File: src/rtl/daytime_code_gen.sv
// daytime_code_gen: hour-of-day counter with one-hot day-period code and change strobe
module daytime_code_gen #(
    parameter int TICKS_PER_HOUR = 60
) (
    input  logic       clk,
    input  logic       rst,
    input  logic       tick,
    input  logic       hold,
    input  logic       set_en,
    input  logic [4:0] set_hour,
    output logic [4:0] hour,
    output logic [3:0] tcode,
    output logic       tcode_chg,
    output logic       set_err
);
    localparam int CW = $clog2(TICKS_PER_HOUR);
    localparam logic [CW-1:0] LAST = CW'(TICKS_PER_HOUR - 1);

    logic [CW-1:0] sub_cnt, sub_nx;
    logic [4:0] hour_nx;
    logic [3:0] tcode_nx;
    logic set_ok, adv, wrap;

    // next-state hour/sub-count with priority set_en > hold > tick; tcode decoded from next hour
    always_comb begin
        set_ok   = set_en && set_hour <= 5'd23;
        adv      = !set_en && !hold && tick;
        wrap     = adv && sub_cnt == LAST;
        hour_nx  = set_ok ? set_hour : wrap ? (hour == 5'd23 ? 5'd0 : hour + 5'd1) : hour;
        sub_nx   = set_ok ? '0 : adv ? (wrap ? '0 : sub_cnt + CW'(1)) : sub_cnt;
        tcode_nx = hour_nx < 5'd6  ? 4'b0000 :
                   hour_nx < 5'd12 ? 4'b0001 :
                   hour_nx < 5'd17 ? 4'b0010 :
                   hour_nx < 5'd20 ? 4'b0100 : 4'b1000;
    end

    // state and output registers; change strobe compares new code against the one on the output
    always_ff @(posedge clk) begin
        if (rst) begin
            sub_cnt   <= '0;
            hour      <= '0;
            tcode     <= '0;
            tcode_chg <= 1'b0;
            set_err   <= 1'b0;
        end else begin
            sub_cnt   <= sub_nx;
            hour      <= hour_nx;
            tcode     <= tcode_nx;
            tcode_chg <= tcode_nx != tcode;
            set_err   <= set_en && set_hour > 5'd23;
        end
    end
endmodule

File: config.mk
export PLATFORM = ihp-sg13g2
export DESIGN_NAME = daytime_code_gen
export DESIGN_NICKNAME = d
export VERILOG_FILES = /design/src/rtl/daytime_code_gen.sv
export SDC_FILE = /design/constraint.sdc
export NUM_CORES = 1
export LEC_CHECK = 0
export ABC_AREA = 1
export BUFFER_PORTS_ARGS = -buffer_cell sg13g2_buf_2
export CAP_MARGIN = 20
export CORE_AREA = 25 25 91 94
export DETAILED_ROUTE_END_ITERATION = 7
export DIE_AREA = 0 0 116 119
export PLACE_DENSITY_LB_ADDON = 0.1
export SLEW_MARGIN = 20
export SYNTH_ARGS = -nofsm -noshare
export SYNTH_HDL_FRONTEND = slang
export SYNTH_SLANG_ARGS = --single-unit
File: constraint.sdc
create_clock -name clk -period 1.8 [get_ports clk]
set_input_delay 0.18 -clock clk [delete_from_list [all_inputs] [get_ports clk]]
set_output_delay 0.18 -clock clk [all_outputs]
set_load 0.1 [all_outputs]
# Word level (Yosys, flattened, before mapping)
# Index checks and enable logic that the tools add are counted.
[totals]
word_cells = 32
input_bits = 10
out_inout_bits = 11
latchBits = 0
mem_bits_rw = 0
register_bits = 17
memories = 0
romBits = 0
[op_classes]
addsub = 2
magnitude_cmp = 6
muxes = 8
n_mul = 0
eq_ne = 3
n_reduce_logical = 8
shifts = 0
n_div = 0
n_bitwise = 0
[ops]
columns = ["op", "n"]
rows = [
  ["2-to-1 mux 4 bit", 4],
  ["2-to-1 mux 5 bit", 3],
  ["< comparator 5 bit (second input constant)", 2],
  ["adder 6 x 1 -> 6 bit (second input constant)", 1],
  ["== test 6 bit (second input constant)", 1],
  ["2-to-1 mux 6 bit", 1],
  ["adder 5 x 1 -> 5 bit (second input constant)", 1],
  ["== test 5 bit (second input constant)", 1],
  ["> comparator 5 bit (second input constant)", 1],
  ["<= comparator 5 bit (second input constant)", 1],
  ["logical AND 1 bit", 5],
  ["< comparator 5 x 3 -> 1 bit (second input constant)", 1],
  ["< comparator 5 x 4 -> 1 bit (second input constant)", 1],
  ["!= test 4 bit", 1],
  ["zero test 1 bit", 2],
  ["OR reduction 2 bit", 1],
]

# Depth between registers and ports, before layout
# Gate-level depths: netlist of the first run.
[depth]
ltp_word = 12
depth_mapped = 16
depth_no_buf = 16

# Worst setup path after synthesis of the first run
# No wires, ideal clock.
[synth_path]
path_type = "register to register"
from = "reg hour[1]"
to = "reg tcode_chg"
synth_period_minus_slack_ps = 1540
t_arrival_ps = 1414
setup_slack_ps = 260
path_stages_with_launch = 12
cell_sequence = "dfrbpq_1 > nand4_1 > nor3_2 > nand2_2 > nand2_1 > nand2b_2 > nor2b_2 > nand3_1 > nand2_2 > nand2_2 > nor2_2 > a21oi_2"
[synth_between]
elab_chain_len = 10
[synth_rtl]
columns = ["item", "line", "rtl"]
rows = [
  ["start, declared", "11", "output logic [4:0] hour,"],
  ["start signal, assigned", "47", "hour <= hour_nx;"],
  ["adder 5 x 1 -> 5 bit / == test 5 bit (equally long branches)", "29", "hour_nx = set_ok ? set_hour : wrap ? (hour == 5'd23 ? 5'd0 : hour + 5'd1) : hour;"],
  ["2-to-1 mux 5 bit", "29", ""],
  ["2-to-1 mux 5 bit * (2 in a row)", "29", ""],
  ["< comparator 5 bit", "34", "hour_nx < 5'd20 ? 4'b0100 : 4'b1000;"],
  ["2-to-1 mux 4 bit", "34", ""],
  ["2-to-1 mux 4 bit", "33", "hour_nx < 5'd17 ? 4'b0010 :"],
  ["2-to-1 mux 4 bit", "32", "hour_nx < 5'd12 ? 4'b0001 :"],
  ["2-to-1 mux 4 bit *", "31", "tcode_nx = hour_nx < 5'd6 ? 4'b0000 :"],
  ["!= test 4 bit *", "49", "tcode_chg <= tcode_nx != tcode;"],
  ["end signal, assigned", "49", ""],
  ["end, declared", "13", "output logic tcode_chg,"],
]
# Mark *: on every way between the ends. The rest lies on a longest branch, timed or not.
# A chain may end at the register's enable or synchronous reset.

# Worst setup path after layout of the first run
[layout_path]
from = "reg sub_cnt[5]"
to = "reg tcode_chg"
[layout_between]
elab_chain_len = 10
[layout_rtl]
columns = ["item", "line", "rtl"]
rows = [
  ["start, declared", "19", "logic [CW-1:0] sub_cnt, sub_nx;"],
  ["start signal, assigned", "46", "sub_cnt <= sub_nx;"],
  ["== test 6 bit *", "28", "wrap = adv && sub_cnt == LAST;"],
  ["logical AND 1 bit *", "28", ""],
  ["2-to-1 mux 5 bit * (2 in a row)", "29", ""],
  ["< comparator 5 bit", "34", ""],
  ["2-to-1 mux 4 bit", "34", ""],
  ["2-to-1 mux 4 bit", "33", ""],
  ["2-to-1 mux 4 bit", "32", ""],
  ["2-to-1 mux 4 bit *", "31", ""],
  ["!= test 4 bit *", "49", ""],
]
# Marks and branches as above.

==> run summary, run 1 <==
Max Buffers Root-to-Sink -> 2
final setup vio count -> 0
number of global-route vias before repair -> 967
crit end category -> flip-flop
Min Clock Period, post-route -> 1530 ps
Yosys cell types -> 21
first-pass GRT wire length -> 5900 um
CP required -> 1880 ps
simple-gate share of the synthesized area -> 43.9%
Die Width -> 116 um
Final Hold Fails -> 0
max-cap viol count -> 0
WP buf/inv -> 1
GRT busiest layer -> Metal2
Max transition margin -> 91.3%
share of layout cells above drive strength 1 -> 27.3%
vias -> 897
DPL Wire Length -> 2860 um
critical path class -> flip-flop to flip-flop
FF+latch count, synth -> 17
Achievable Freq -> 652 MHz
wire length per cell -> 18.7 um
Synth top area share -> 44.3%
n_diodes -> 0
Metal2 Use GR -> 10.4%
Final GP Congestion -> 0.465
LEAKAGE -> 128 nW
fin nets -> 192
RSZ-0062 raised after global routing -> no
tap cells -> 0
PwrDens -> 376 nW/um2
Tcrit/Tclk final -> 85.2%
H-tree depth -> 2
gr ovfl total -> 0
post-route Metal2 wirelength -> 2000 um
setup bufs post-CTS -> 0
via/cell ratio -> 4.90
top post-synthesis cells by area -> dfrbpq_1, nand2_1, nor2_1
Final Instance Count excl. Fillers -> 183
worst path arrival time -> 1610 ps
crit path launch type -> flip-flop
sequential fraction of the synthesis area -> 44.3%
I/O pin total -> 21
Core Area -> 4190 um2
Util after Layout -> 53.3%
Routed Antenna Nets -> 0
CTS tree -> done
pin count of the biggest net entering global routing -> 9
post-synthesis compound-gate area fraction -> 6.28%
clk_skew -> 13.0 ps
all-layer global routing usage -> 3.91%
class of the tightest hold or removal check -> input pin to flip-flop
peak supply drop -> 0.00693 V
# port buffers -> 20
actual slew at the worst max-slew pin -> 218 ps
Avg Cell Area, Syn -> 13.5 um2
Post-CTS Hold Fix Bufs -> 0
Synth area leader -> dfrbpq_1
xor and xnor area share after synthesis -> 0%
Detail Route Metal3 WL -> 1360 um
family with the most delay on the worst path -> simple AND/OR/NAND/NOR gates
Syn. warnings -> 1
Gate Count Post-Synth -> 139
critical path's largest stage delay -> 200 ps
largest family of logic cells by synthesized area -> simple AND/OR/NAND/NOR gates
mux contribution to synthesized area -> 0%
grt Metal3 use -> 5.87%
Placed Cells -> 175
wirelength, routed -> 3430 um
Reg clk slew, reported paths -> 70 ps
CTS Root Cell -> buf_2
DRC violations left -> 0
# clock sinks -> 17
number of cell rows -> 17
cell area after synthesis -> 1880 um2
Layout area overhead -> 19.1%
Metal4 routed WL -> 68 um
Iteration-0 DRC Markers -> 83
cts bufs inserted -> 5
Die Y -> 119 um
Slowest-stage cell, CP -> dfrbpq_1
Max Slew Vio Count -> 0
crit path max fanout -> 4
pins over their fanout limit -> 0
critical path, cell by cell -> inv_1, nor2_2, nor2b_2, nand4_1, nand2_1, nand3_1, nand2_2, nand3_1, nand2_1, nand2b_2, nand2_2, nand2_2, nor2_2, a21oi_2
run status -> finished, final reports clean
drt pass-1 iters -> 4
initial antenna violation count -> 0
Initial Util -> 44.8%
CP most frequent cell -> nand2_2
CTS resizes -> 0
die area -> 13800 um2
Metal4 global-route usage -> 0%
Setup TNS Final -> 0 ps
worst-skew pair later-pin latency -> 200 ps
==> cell families after synthesis <==
kind of cell	Yosys count
AND/OR/NAND/NOR	93
flip-flops	17
buffers and inverters	17
AO/OA/AOI/OAI	11
other	1
==> worst reg2reg max path: stages (launching register included) <==
cell      delay, ps
dfrbpq_1        200
inv_1            50
nor2_2           50
nor2b_2         130
nand4_1         190
nand2_1          90
nand3_1         100
nand2_2          60
nand3_1         180
nand2_1         100
nand2b_2         60
nand2_2          40
nand2_2          50
nor2_2           60
a21oi_2          50
==> metrics by stage <==
step	power (mW)	worst slack, ps	area, um2	hold WS [ps]
6_report	0.841	267	2240	160
5_1_grt	0.887	48.8	2240	138
2_1_floorplan	0.665	260	1990	238
3_3_place_gp	0.699	265	2180	262
3_5_place_dp	0.701	199	2180	263
4_1_cts	0.852	258	2240	154
==> per-layer routing <==
metal	vias up	part of all wire [%]
Metal5	-	0
Metal4	0	2.0
Metal3	15	40
Metal2	359	58
Metal1	523	-
==> path summary, 6_finish.rpt <==
path                            slack, ps  cells past startpoint                    start                       to
worst min-delay path                  160                      2                      rst     tcode_chg$_SDFF_PP0_
worst min register to register        280                      1  sub_cnt[5]$_SDFFE_PP0P_  sub_cnt[5]$_SDFFE_PP0P_
worst max-delay path                  270                     14  sub_cnt[5]$_SDFFE_PP0P_     tcode_chg$_SDFF_PP0_
worst max register to register        270                     14  sub_cnt[5]$_SDFFE_PP0P_     tcode_chg$_SDFF_PP0_
==> Yosys cell counts <==
cell and count:
nand2b_1 4, o21ai_1 1, nor3_2 2, nor2_1 18, nor3_1 6, nor2_2 4, nor2b_2 2, dfrbpq_1 17
buf_1 1, tiehi 1, nand2_1 28, inv_1 15, a21oi_2 3, nor2b_1 3, a21oi_1 6, nand3_1 11
a22oi_1 1, nand4_1 2, inv_2 1, nand2_2 11, nand2b_2 2
==> where the power goes <==
| part | switching [mW] | internal, mW |
|---|---|---|
| Combinational | 0.114 | 0.0422 |
| Sequential | 0.00737 | 0.528 |
| Clock | 0.0897 | 0.0602 |
| Total | 0.211 | 0.631 |
==> placed cells by master, fill, tap and decap left out, types with 3 or more instances in the layout <==
master,instances
tiehi,17
nor2_1,18
nor3_1,6
nand3_1,11
nand2_2,11
nor2_2,4
nor2b_1,3
buf_2,25
a21oi_1,6
a21oi_2,3
inv_1,18
dfrbpq_1,17
nand2b_1,4
nand2_1,28
==> state kept, by name, summed over array words and instances, names as in the netlist <==
name	cells
hour	5
set_err	1
sub_cnt	6
tcode	4
tcode_chg	1
==> layout make-up <==
type,instances,area (um2)
Multi-Input combinational cell,104,942
Clock buffer,5,45.4
Clock inverter,3,16.3
Fill cell,263,1960
Inverter,16,88.9
Tie cell,17,123
Timing Repair Buffer,21,189
Sequential cell,17,833
Power figures use the tool's default switching activity.
==> inputs of run 2 (changes only) <==
--- a/config.mk
+++ b/config.mk
@@ -5,12 +5,12 @@
 export SDC_FILE = /design/constraint.sdc
 export NUM_CORES = 1
 export LEC_CHECK = 0
-export ABC_AREA = 1
 export BUFFER_PORTS_ARGS = -buffer_cell sg13g2_buf_2
 export CAP_MARGIN = 20
-export CORE_AREA = 25 25 91 94
+export CORE_AREA = 25 25 92 95
+export CTS_CLUSTER_SIZE = 7
 export DETAILED_ROUTE_END_ITERATION = 7
-export DIE_AREA = 0 0 116 119
+export DIE_AREA = 0 0 117 120
 export PLACE_DENSITY_LB_ADDON = 0.1
 export SLEW_MARGIN = 20
 export SYNTH_ARGS = -nofsm -noshare
==> constraint.sdc (replaced) <==
create_clock -name clk -period 1.6 [get_ports clk]
set_input_delay 0.16 -clock clk [delete_from_list [all_inputs] [get_ports clk]]
set_output_delay 0.16 -clock clk [all_outputs]
set_load 0.1 [all_outputs]
==> run 2 against run 1 <==
Largest cell class unchanged. Final cell count grew 8.2%. First-iteration DRC count rose by 96%. Count of clock-buffer cells in the layout unchanged. Via count increased by 25%. Maximum frequency fell by 4.4%. Critical path depth is 4 lower. The flow now finishes with violations (setup timing). Register-to-register slack worse by 270 ps. Die area is 1.7% higher. Worst setup slack worse by 270 ps.
==> run summary, run 2 <==
first-pass GRT wire length -> 6700 um (+13%)
crit end category -> flip-flop
Gate Count Post-Synth -> 129 (-7.2%)
reg2reg end -> tcode_chg$_SDFF_PP0_
Switching Share -> 23.8% (-1.2 points)
wirelength, routed -> 4140 um (+21%)
final setup vio count -> 1 (+1)
I/O pin total -> 21 (unchanged)
Post-CTS Hold Fix Bufs -> 0 (unchanged)
number of global-route vias before repair -> 1079 (+12%)
initial antenna violation count -> 0 (unchanged)
CTS Root Cell -> buf_2
worst path arrival time -> 1670 ps (+60 ps)
run status -> finished, violations left
Setup TNS Final -> -3.32 ps (-3.32 ps)
Tcrit/Tclk final -> 100% (+15 points)
violated checks -> setup timing
clk_skew -> 18.5 ps (+5.48 ps)
Yosys cell types -> 27 (+29%)
Psw -> 0.223 mW (+6.1%)
Worst R2R Setup Slack -> -3 ps (-270 ps)
CTS tree -> done
Final Power -> 0.937 mW (+11%)
# port buffers -> 20 (unchanged)
Iteration-0 DRC Markers -> 163 (+96%)
Achievable Freq -> 624 MHz (-4.4%)
most frequent cells after synthesis -> dfrbpq_1, nor2_1, nand3_1, o21ai_1, nand2b_1
H-tree depth -> 2 (unchanged)
Min Clock Period, post-route -> 1600 ps (+70.6 ps)
peak supply drop -> 0.00352 V (-49%)
tap cells -> 0 (unchanged)
pin count of the biggest net entering global routing -> 8 (-1)
Worst R2R Path Depth -> 10 (-4)
FF+latch count, synth -> 17 (unchanged)
commonest non-fill, non-tap cell in the layout -> buf_1
GRT busiest layer -> Metal2
Max Slew Vio Count -> 0 (unchanged)
Avg Cell Area, Syn -> 14.8 um2 (+9.5%)
all-layer global routing usage -> 4.31% (+0.40 points)
max-cap viol count -> 0 (unchanged)
class of the tightest hold or removal check -> input pin to flip-flop
Initial Util -> 42.4% (-2.4 points)
CP most frequent cell -> a221oi_1
Critical Path Source -> sub_cnt[1]$_SDFFE_PP0P_
die area -> 14000 um2 (+1.7%)
register with the most flip-flops -> sub_cnt
Routed Antenna Nets -> 0 (unchanged)
clock network power share -> 18.7% (+0.9 points)
LEAKAGE -> 133 nW (+3.1%)
grt Metal3 use -> 5.80% (-0.065 points)
Final WS setup -> -3.32 ps (-271 ps)
top post-synthesis cells by area -> dfrbpq_1, nand3_1, nor2_1
vias -> 1125 (+25%)
critical path, cell by cell -> nand3_1, buf_4, buf_1, nor4_1, xnor2_1, a21o_1, a221oi_1, a221oi_1, a221oi_1, o21ai_1
r2r startpoint -> sub_cnt[1]$_SDFFE_PP0P_
Final Hold Fails -> 0 (unchanged)
biggest registers after layout -> sub_cnt (6), hour (5), tcode (4)
Top FF cell, synth -> dfrbpq_1
critical path class -> flip-flop to flip-flop
combinational share of power -> 17.2% (-1.3 points)
Layout area overhead -> 30.0%
Synth area leader -> dfrbpq_1
Syn. warnings -> 1 (unchanged)
Max transition margin -> 91.3% (about the same)
RSZ-0062 raised after global routing -> yes
Reg clk slew, reported paths -> 70 ps (about the same)
via/cell ratio -> 5.68 (+16%)
DPL Wire Length -> 3270 um (+14%)
Metal2 Use GR -> 12.4% (+2.0 points)
PwrDens -> 378 nW/um2 (+0.42%)
number of cell rows -> 18 (+1)
gr ovfl total -> 0 (unchanged)
fillcell total -> 284 (+8.0%)
Slowest-stage cell, CP -> a221oi_1
Final GP Congestion -> 0.471 (+1.4%)
critical path's largest stage delay -> 220 ps (+20 ps)
Metal4 global-route usage -> 0% (unchanged)
cts bufs inserted -> 5 (unchanged)
Seq pwr share -> 64.1% (+0.4 points)
share of layout cells above drive strength 1 -> 19.7% (-7.6 points)
Core Area -> 4510 um2 (+7.4%)
cell area after synthesis -> 1910 um2 (+1.6%)
crit path capture -> tcode_chg$_SDFF_PP0_
most numerous cell in the Yosys netlist -> dfrbpq_1
CP required -> 1670 ps (-210 ps)
internal power -> 0.714 mW (+13%)
crit path max fanout -> 4 (unchanged)
crit path launch type -> flip-flop
Max Buffers Root-to-Sink -> 2 (unchanged)
Synth top area share -> 43.6% (-0.72 points)
Die Width -> 117 um (+0.86%)
pins over their fanout limit -> 0 (unchanged)
n_diodes -> 0 (unchanged)
actual slew at the worst max-slew pin -> 218 ps (+0.507 ps)
worst-skew pair later-pin latency -> 210 ps (about the same)
sequential fraction of the synthesis area -> 43.6% (-0.72 points)
Util after Layout -> 55.1% (+1.7 points)
Die Y -> 120 um (+0.84%)
commonest non-fill, non-tap cells in the layout -> buf_1, buf_2, tiehi
# clock sinks -> 17 (unchanged)
fin nets -> 207 (+7.8%)
wire length per cell -> 20.9 um (+12%)
DRC violations left -> 0 (unchanged)
drt pass-1 iters -> 4 (unchanged)
max reg flops -> 6 (unchanged)
[run 2: stage by stage]
stage	hold WS [ps]	setup WS, ps	instance area [um2]	instances
finish	116	-3.32	2480	198
global route	117	-125	2480	198
CTS	113	5.87	2420	194
detailed placement	334	8.09	2280	176
global placement	323	53.9	2280	176
floorplan	254	4.91	2030	145
[run 2: power groups by stage]
| stage | Sequential (mW) | Combinational (mW) | Clock, mW |
|---|---|---|---|
| floorplan | 0.663 | 0.0581 | 0 |
| global placement | 0.610 | 0.152 | 0 |
| detailed placement | 0.611 | 0.153 | 0 |
| CTS | 0.600 | 0.158 | 0.180 |
| global route | 0.601 | 0.175 | 0.201 |
| finish | 0.601 | 0.162 | 0.175 |
[run 2: critical path: cells and delay by family, from the launching register on]
| family | cells | cell delay [ps] |
|---|---|---|
| buffers and inverters | 2 | 170 |
| AO/OA/AOI/OAI | 5 | 770 |
| AND/OR/NAND/NOR | 2 | 260 |
| flip-flops | 1 | 190 |
| XOR/XNOR | 1 | 100 |
[run 2: per-layer routing]
metal | wire (um) | share of wire [%]
Metal2 | 2360 | 57
Metal3 | 1520 | 37
Metal4 | 253 | 6.1
Metal5 | 0 | 0
[run 2: cell families (layout without fill, tap and decap cells)]
logic type             after synthesis  count (layout)  share of synthesized area (%)
buffers and inverters                9              62                           3.14
multiplexers                         1               1                          0.951
other                                1              17                          0.380
flip-flops                          17              17                           43.6
AND/OR/NAND/NOR                     75              75                           36.9
AO/OA/AOI/OAI                       21              21                           11.2
XOR/XNOR                             5               5                           3.80
[run 2: layout make-up]
type / instances / area, um2 / area share [%]
Tie cell: 17 / 123 / 4.97
Clock inverter: 3 / 16.3 / 0.658
Clock buffer: 5 / 45.4 / 1.83
Sequential cell: 17 / 844 / 34.0
Inverter: 7 / 38.1 / 1.54
Multi-Input combinational cell: 102 / 1030 / 41.5
Timing Repair Buffer: 47 / 385 / 15.5
[run 2: what timing repair did]
| action | 4_1_cts | 5_1_grt |
|---|---|---|
| setup buffers | 10 | 4 |
| endpoints found under the setup margin | 1 | 3 |
| pin swaps | 8 | 10 |
| resized for setup | 1 | 7 |
[run 2: how the worst min path moves through the flow]
| stage | from | to | slack (ps) | depth (start not counted) |
|---|---|---|---|---|
| 6_report | rst | hour[3]$_SDFF_PP0_ | 120 | 2 |
| 4_1_cts | rst | hour[3]$_SDFF_PP0_ | 110 | 2 |
| 3_3_place_gp | sub_cnt[0]$_SDFFE_PP0P_ | sub_cnt[0]$_SDFFE_PP0P_ | 320 | 2 |
| 2_1_floorplan | set_en | set_err$_SDFF_PP0_ | 250 | 2 |
| 5_1_grt | rst | hour[2]$_SDFF_PP0_ | 120 | 2 |
| 3_5_place_dp | rst | hour[3]$_SDFF_PP0_ | 330 | 2 |
==> inputs of run 3 (changes only) <==
--- a/config.mk
+++ b/config.mk
@@ -5,12 +5,12 @@
 export SDC_FILE = /design/constraint.sdc
 export NUM_CORES = 1
 export LEC_CHECK = 0
-export BUFFER_PORTS_ARGS = -buffer_cell sg13g2_buf_2
+export BUFFER_PORTS_ARGS = -buffer_cell sg13g2_buf_4
 export CAP_MARGIN = 20
-export CORE_AREA = 25 25 92 95
+export CORE_AREA = 25 25 97 100
 export CTS_CLUSTER_SIZE = 7
 export DETAILED_ROUTE_END_ITERATION = 7
-export DIE_AREA = 0 0 117 120
+export DIE_AREA = 0 0 122 125
 export PLACE_DENSITY_LB_ADDON = 0.1
 export SLEW_MARGIN = 20
 export SYNTH_ARGS = -nofsm -noshare
==> run 3 against run 2 <==
The flow still finishes with violations (setup timing). Die area increased by 8.6%. Maximum frequency decreased by 0.39%. Via count increased by 5.2%. Sequential cell count unchanged. Critical path depth increased by 1. Critical endpoint unchanged. Highest routed layer unchanged.
==> run summary, run 3 (synthesis results as in run 2) <==
drt pass-1 iters -> 4 (unchanged)
Layout area overhead -> 39.7%
pin count of the biggest net entering global routing -> 8 (unchanged)
initial antenna violation count -> 0 (unchanged)
worst slack at placement -> -93.5 ps (-102 ps)
Min Clock Period, post-route -> 1610 ps (+6.34 ps)
all-layer global routing usage -> 3.97% (-0.34 points)
Reg clk slew, reported paths -> 50 ps (-20 ps)
Iteration-0 DRC Markers -> 116 (-29%)
fin nets -> 211 (+1.9%)
max reg flops -> 6 (unchanged)
Core Area -> 5140 um2 (+14%)
I/O pin total -> 21 (unchanged)
Final WS setup -> -9.66 ps (-6.34 ps)
Fin Hold WS -> 118 ps (+1.77 ps)
share of layout cells above drive strength 1 -> 20.3% (+0.60 points)
run status -> finished, violations left
Max Buffers Root-to-Sink -> 2 (unchanged)
DPL Wire Length -> 3330 um (+1.9%)
Tcrit/Tclk final -> 101% (+0.40 points)
class of the tightest hold or removal check -> input pin to flip-flop
n_diodes -> 0 (unchanged)
violated checks -> setup timing
crit path max fanout -> 4 (unchanged)
CTS tree -> done
clk_skew -> 12.0 ps (-6.50 ps)
DRC violations left -> 0 (unchanged)
peak supply drop -> 0.00434 V (+23%)
pins over their fanout limit -> 0 (unchanged)
Initial Util -> 37.2% (-5.2 points)
fillcell total -> 321 (+13%)
Final GP Congestion -> 0.456 (-3.4%)
worst path arrival time -> 1680 ps (about the same)
multi-input logic area -> 1050 um2 (+2.1%)
number of cell rows -> 19 (+1)
commonest non-fill, non-tap cells in the layout -> buf_1, buf_4, tiehi
uppermost routed layer -> Metal4
# clock sinks -> 17 (unchanged)
Routed Antenna Nets -> 0 (unchanged)
Achievable Freq -> 621 MHz (-0.39%)
register with the most flip-flops -> sub_cnt
Max transition margin -> 92.7% (+1.4 points)
Die Y -> 125 um (+4.2%)
wirelength, routed -> 4590 um (+11%)
Max Slew Vio Count -> 0 (unchanged)
commonest non-fill, non-tap cell in the layout -> buf_1
worst-skew pair later-pin latency -> 200 ps (about the same)
first-pass GRT wire length -> 6540 um (-2.3%)
Placed Area -> 2390 um2 (+4.4%)
tap cells -> 0 (unchanged)
LEAKAGE -> 163 nW (+23%)
crit path launch type -> flip-flop
PwrDens -> 382 nW/um2 (+1.1%)
crit end category -> flip-flop
via/cell ratio -> 5.86 (+3.1%)
biggest registers after layout -> sub_cnt (6), hour (5), tcode (4)
Final Hold Fails -> 0 (unchanged)
CP required -> 1670 ps (about the same)
Final Power -> 1.02 mW (+8.6%)
Detail Route Metal3 WL -> 1590 um (+4.5%)
final instance area -> 2670 um2 (+7.5%)
CTS Root Cell -> buf_4
max-cap viol count -> 0 (unchanged)
actual slew at the worst max-slew pin -> 182 ps (-35.8 ps)
final setup vio count -> 1 (unchanged)
post-route Metal2 wirelength -> 2790 um (+18%)
cts bufs inserted -> 5 (unchanged)
die area -> 15300 um2 (+8.6%)
vias -> 1183 (+5.2%)
critical path class -> flip-flop to flip-flop
H-tree depth -> 2 (unchanged)
Metal4 routed WL -> 214 um (-15%)
wire length per cell -> 22.7 um (+8.7%)
# port buffers -> 20 (unchanged)
number of global-route vias before repair -> 1014 (-6.0%)
gr ovfl total -> 0 (unchanged)
Die Width -> 122 um (+4.3%)
FF+latch area -> 840 um2 (-0.43%)
RSZ-0062 raised after global routing -> yes
[run 3: layout make-up]
cell class | instances | area share (%)
clock inverters | 3 | 0.612
flip-flops and latches | 17 | 31.5
inverters | 7 | 1.43
tie cells | 17 | 4.63
repair buffers | 51 | 19.7
clock buffers | 5 | 2.72
multi-input cells | 102 | 39.5
[run 3: power breakdown]
| part | internal (mW) | switching [mW] |
|---|---|---|
| Sequential | 0.596 | 0.00699 |
| Clock | 0.121 | 0.117 |
| Combinational | 0.0653 | 0.112 |
[run 3: worst max-delay path, cell delays in order, from the launching register on]
cell	delay, ps
dfrbpq_1	190
nand3_1	150
buf_2	130
nor3_2	150
nand4_1	170
nand3_1	90
buf_4	120
buf_1	90
nand3_1	100
and2_1	100
a221oi_1	130
o21ai_1	60
[run 3: path summary, 6_finish.rpt]
check / from / endpoint / slack, ps / cells past startpoint
worst min register to register: sub_cnt[0]$_SDFFE_PP0P_ / sub_cnt[0]$_SDFFE_PP0P_ / 330 / 2
worst max-delay path: sub_cnt[1]$_SDFFE_PP0P_ / tcode_chg$_SDFF_PP0_ / -10 / 11
worst min-delay path: rst / hour[2]$_SDFF_PP0_ / 120 / 2
worst max register to register: sub_cnt[1]$_SDFFE_PP0P_ / tcode_chg$_SDFF_PP0_ / -10 / 11
[run 3: repair_timing]
item,CTS,global route
hold buffers,0,0
resized for setup,0,10
endpoints found under the setup margin,1,4
pin swaps,5,14
setup buffers,5,14
[run 3: per-layer routing]
layer | up-vias | track usage [%]
Metal5 | - | 0
Metal4 | 0 | 0
Metal3 | 40 | 5.30
Metal2 | 551 | 11.2
Metal1 | 592 | -
[run 3: stage by stage]
stage,cells,utilization [%],TNS [ps]
finish,202,51.9,-9.66
global route,202,51.9,-214
CTS,188,49.0,0
detailed placement,175,46.5,-93.5
global placement,175,46.5,0
floorplan,145,-,0
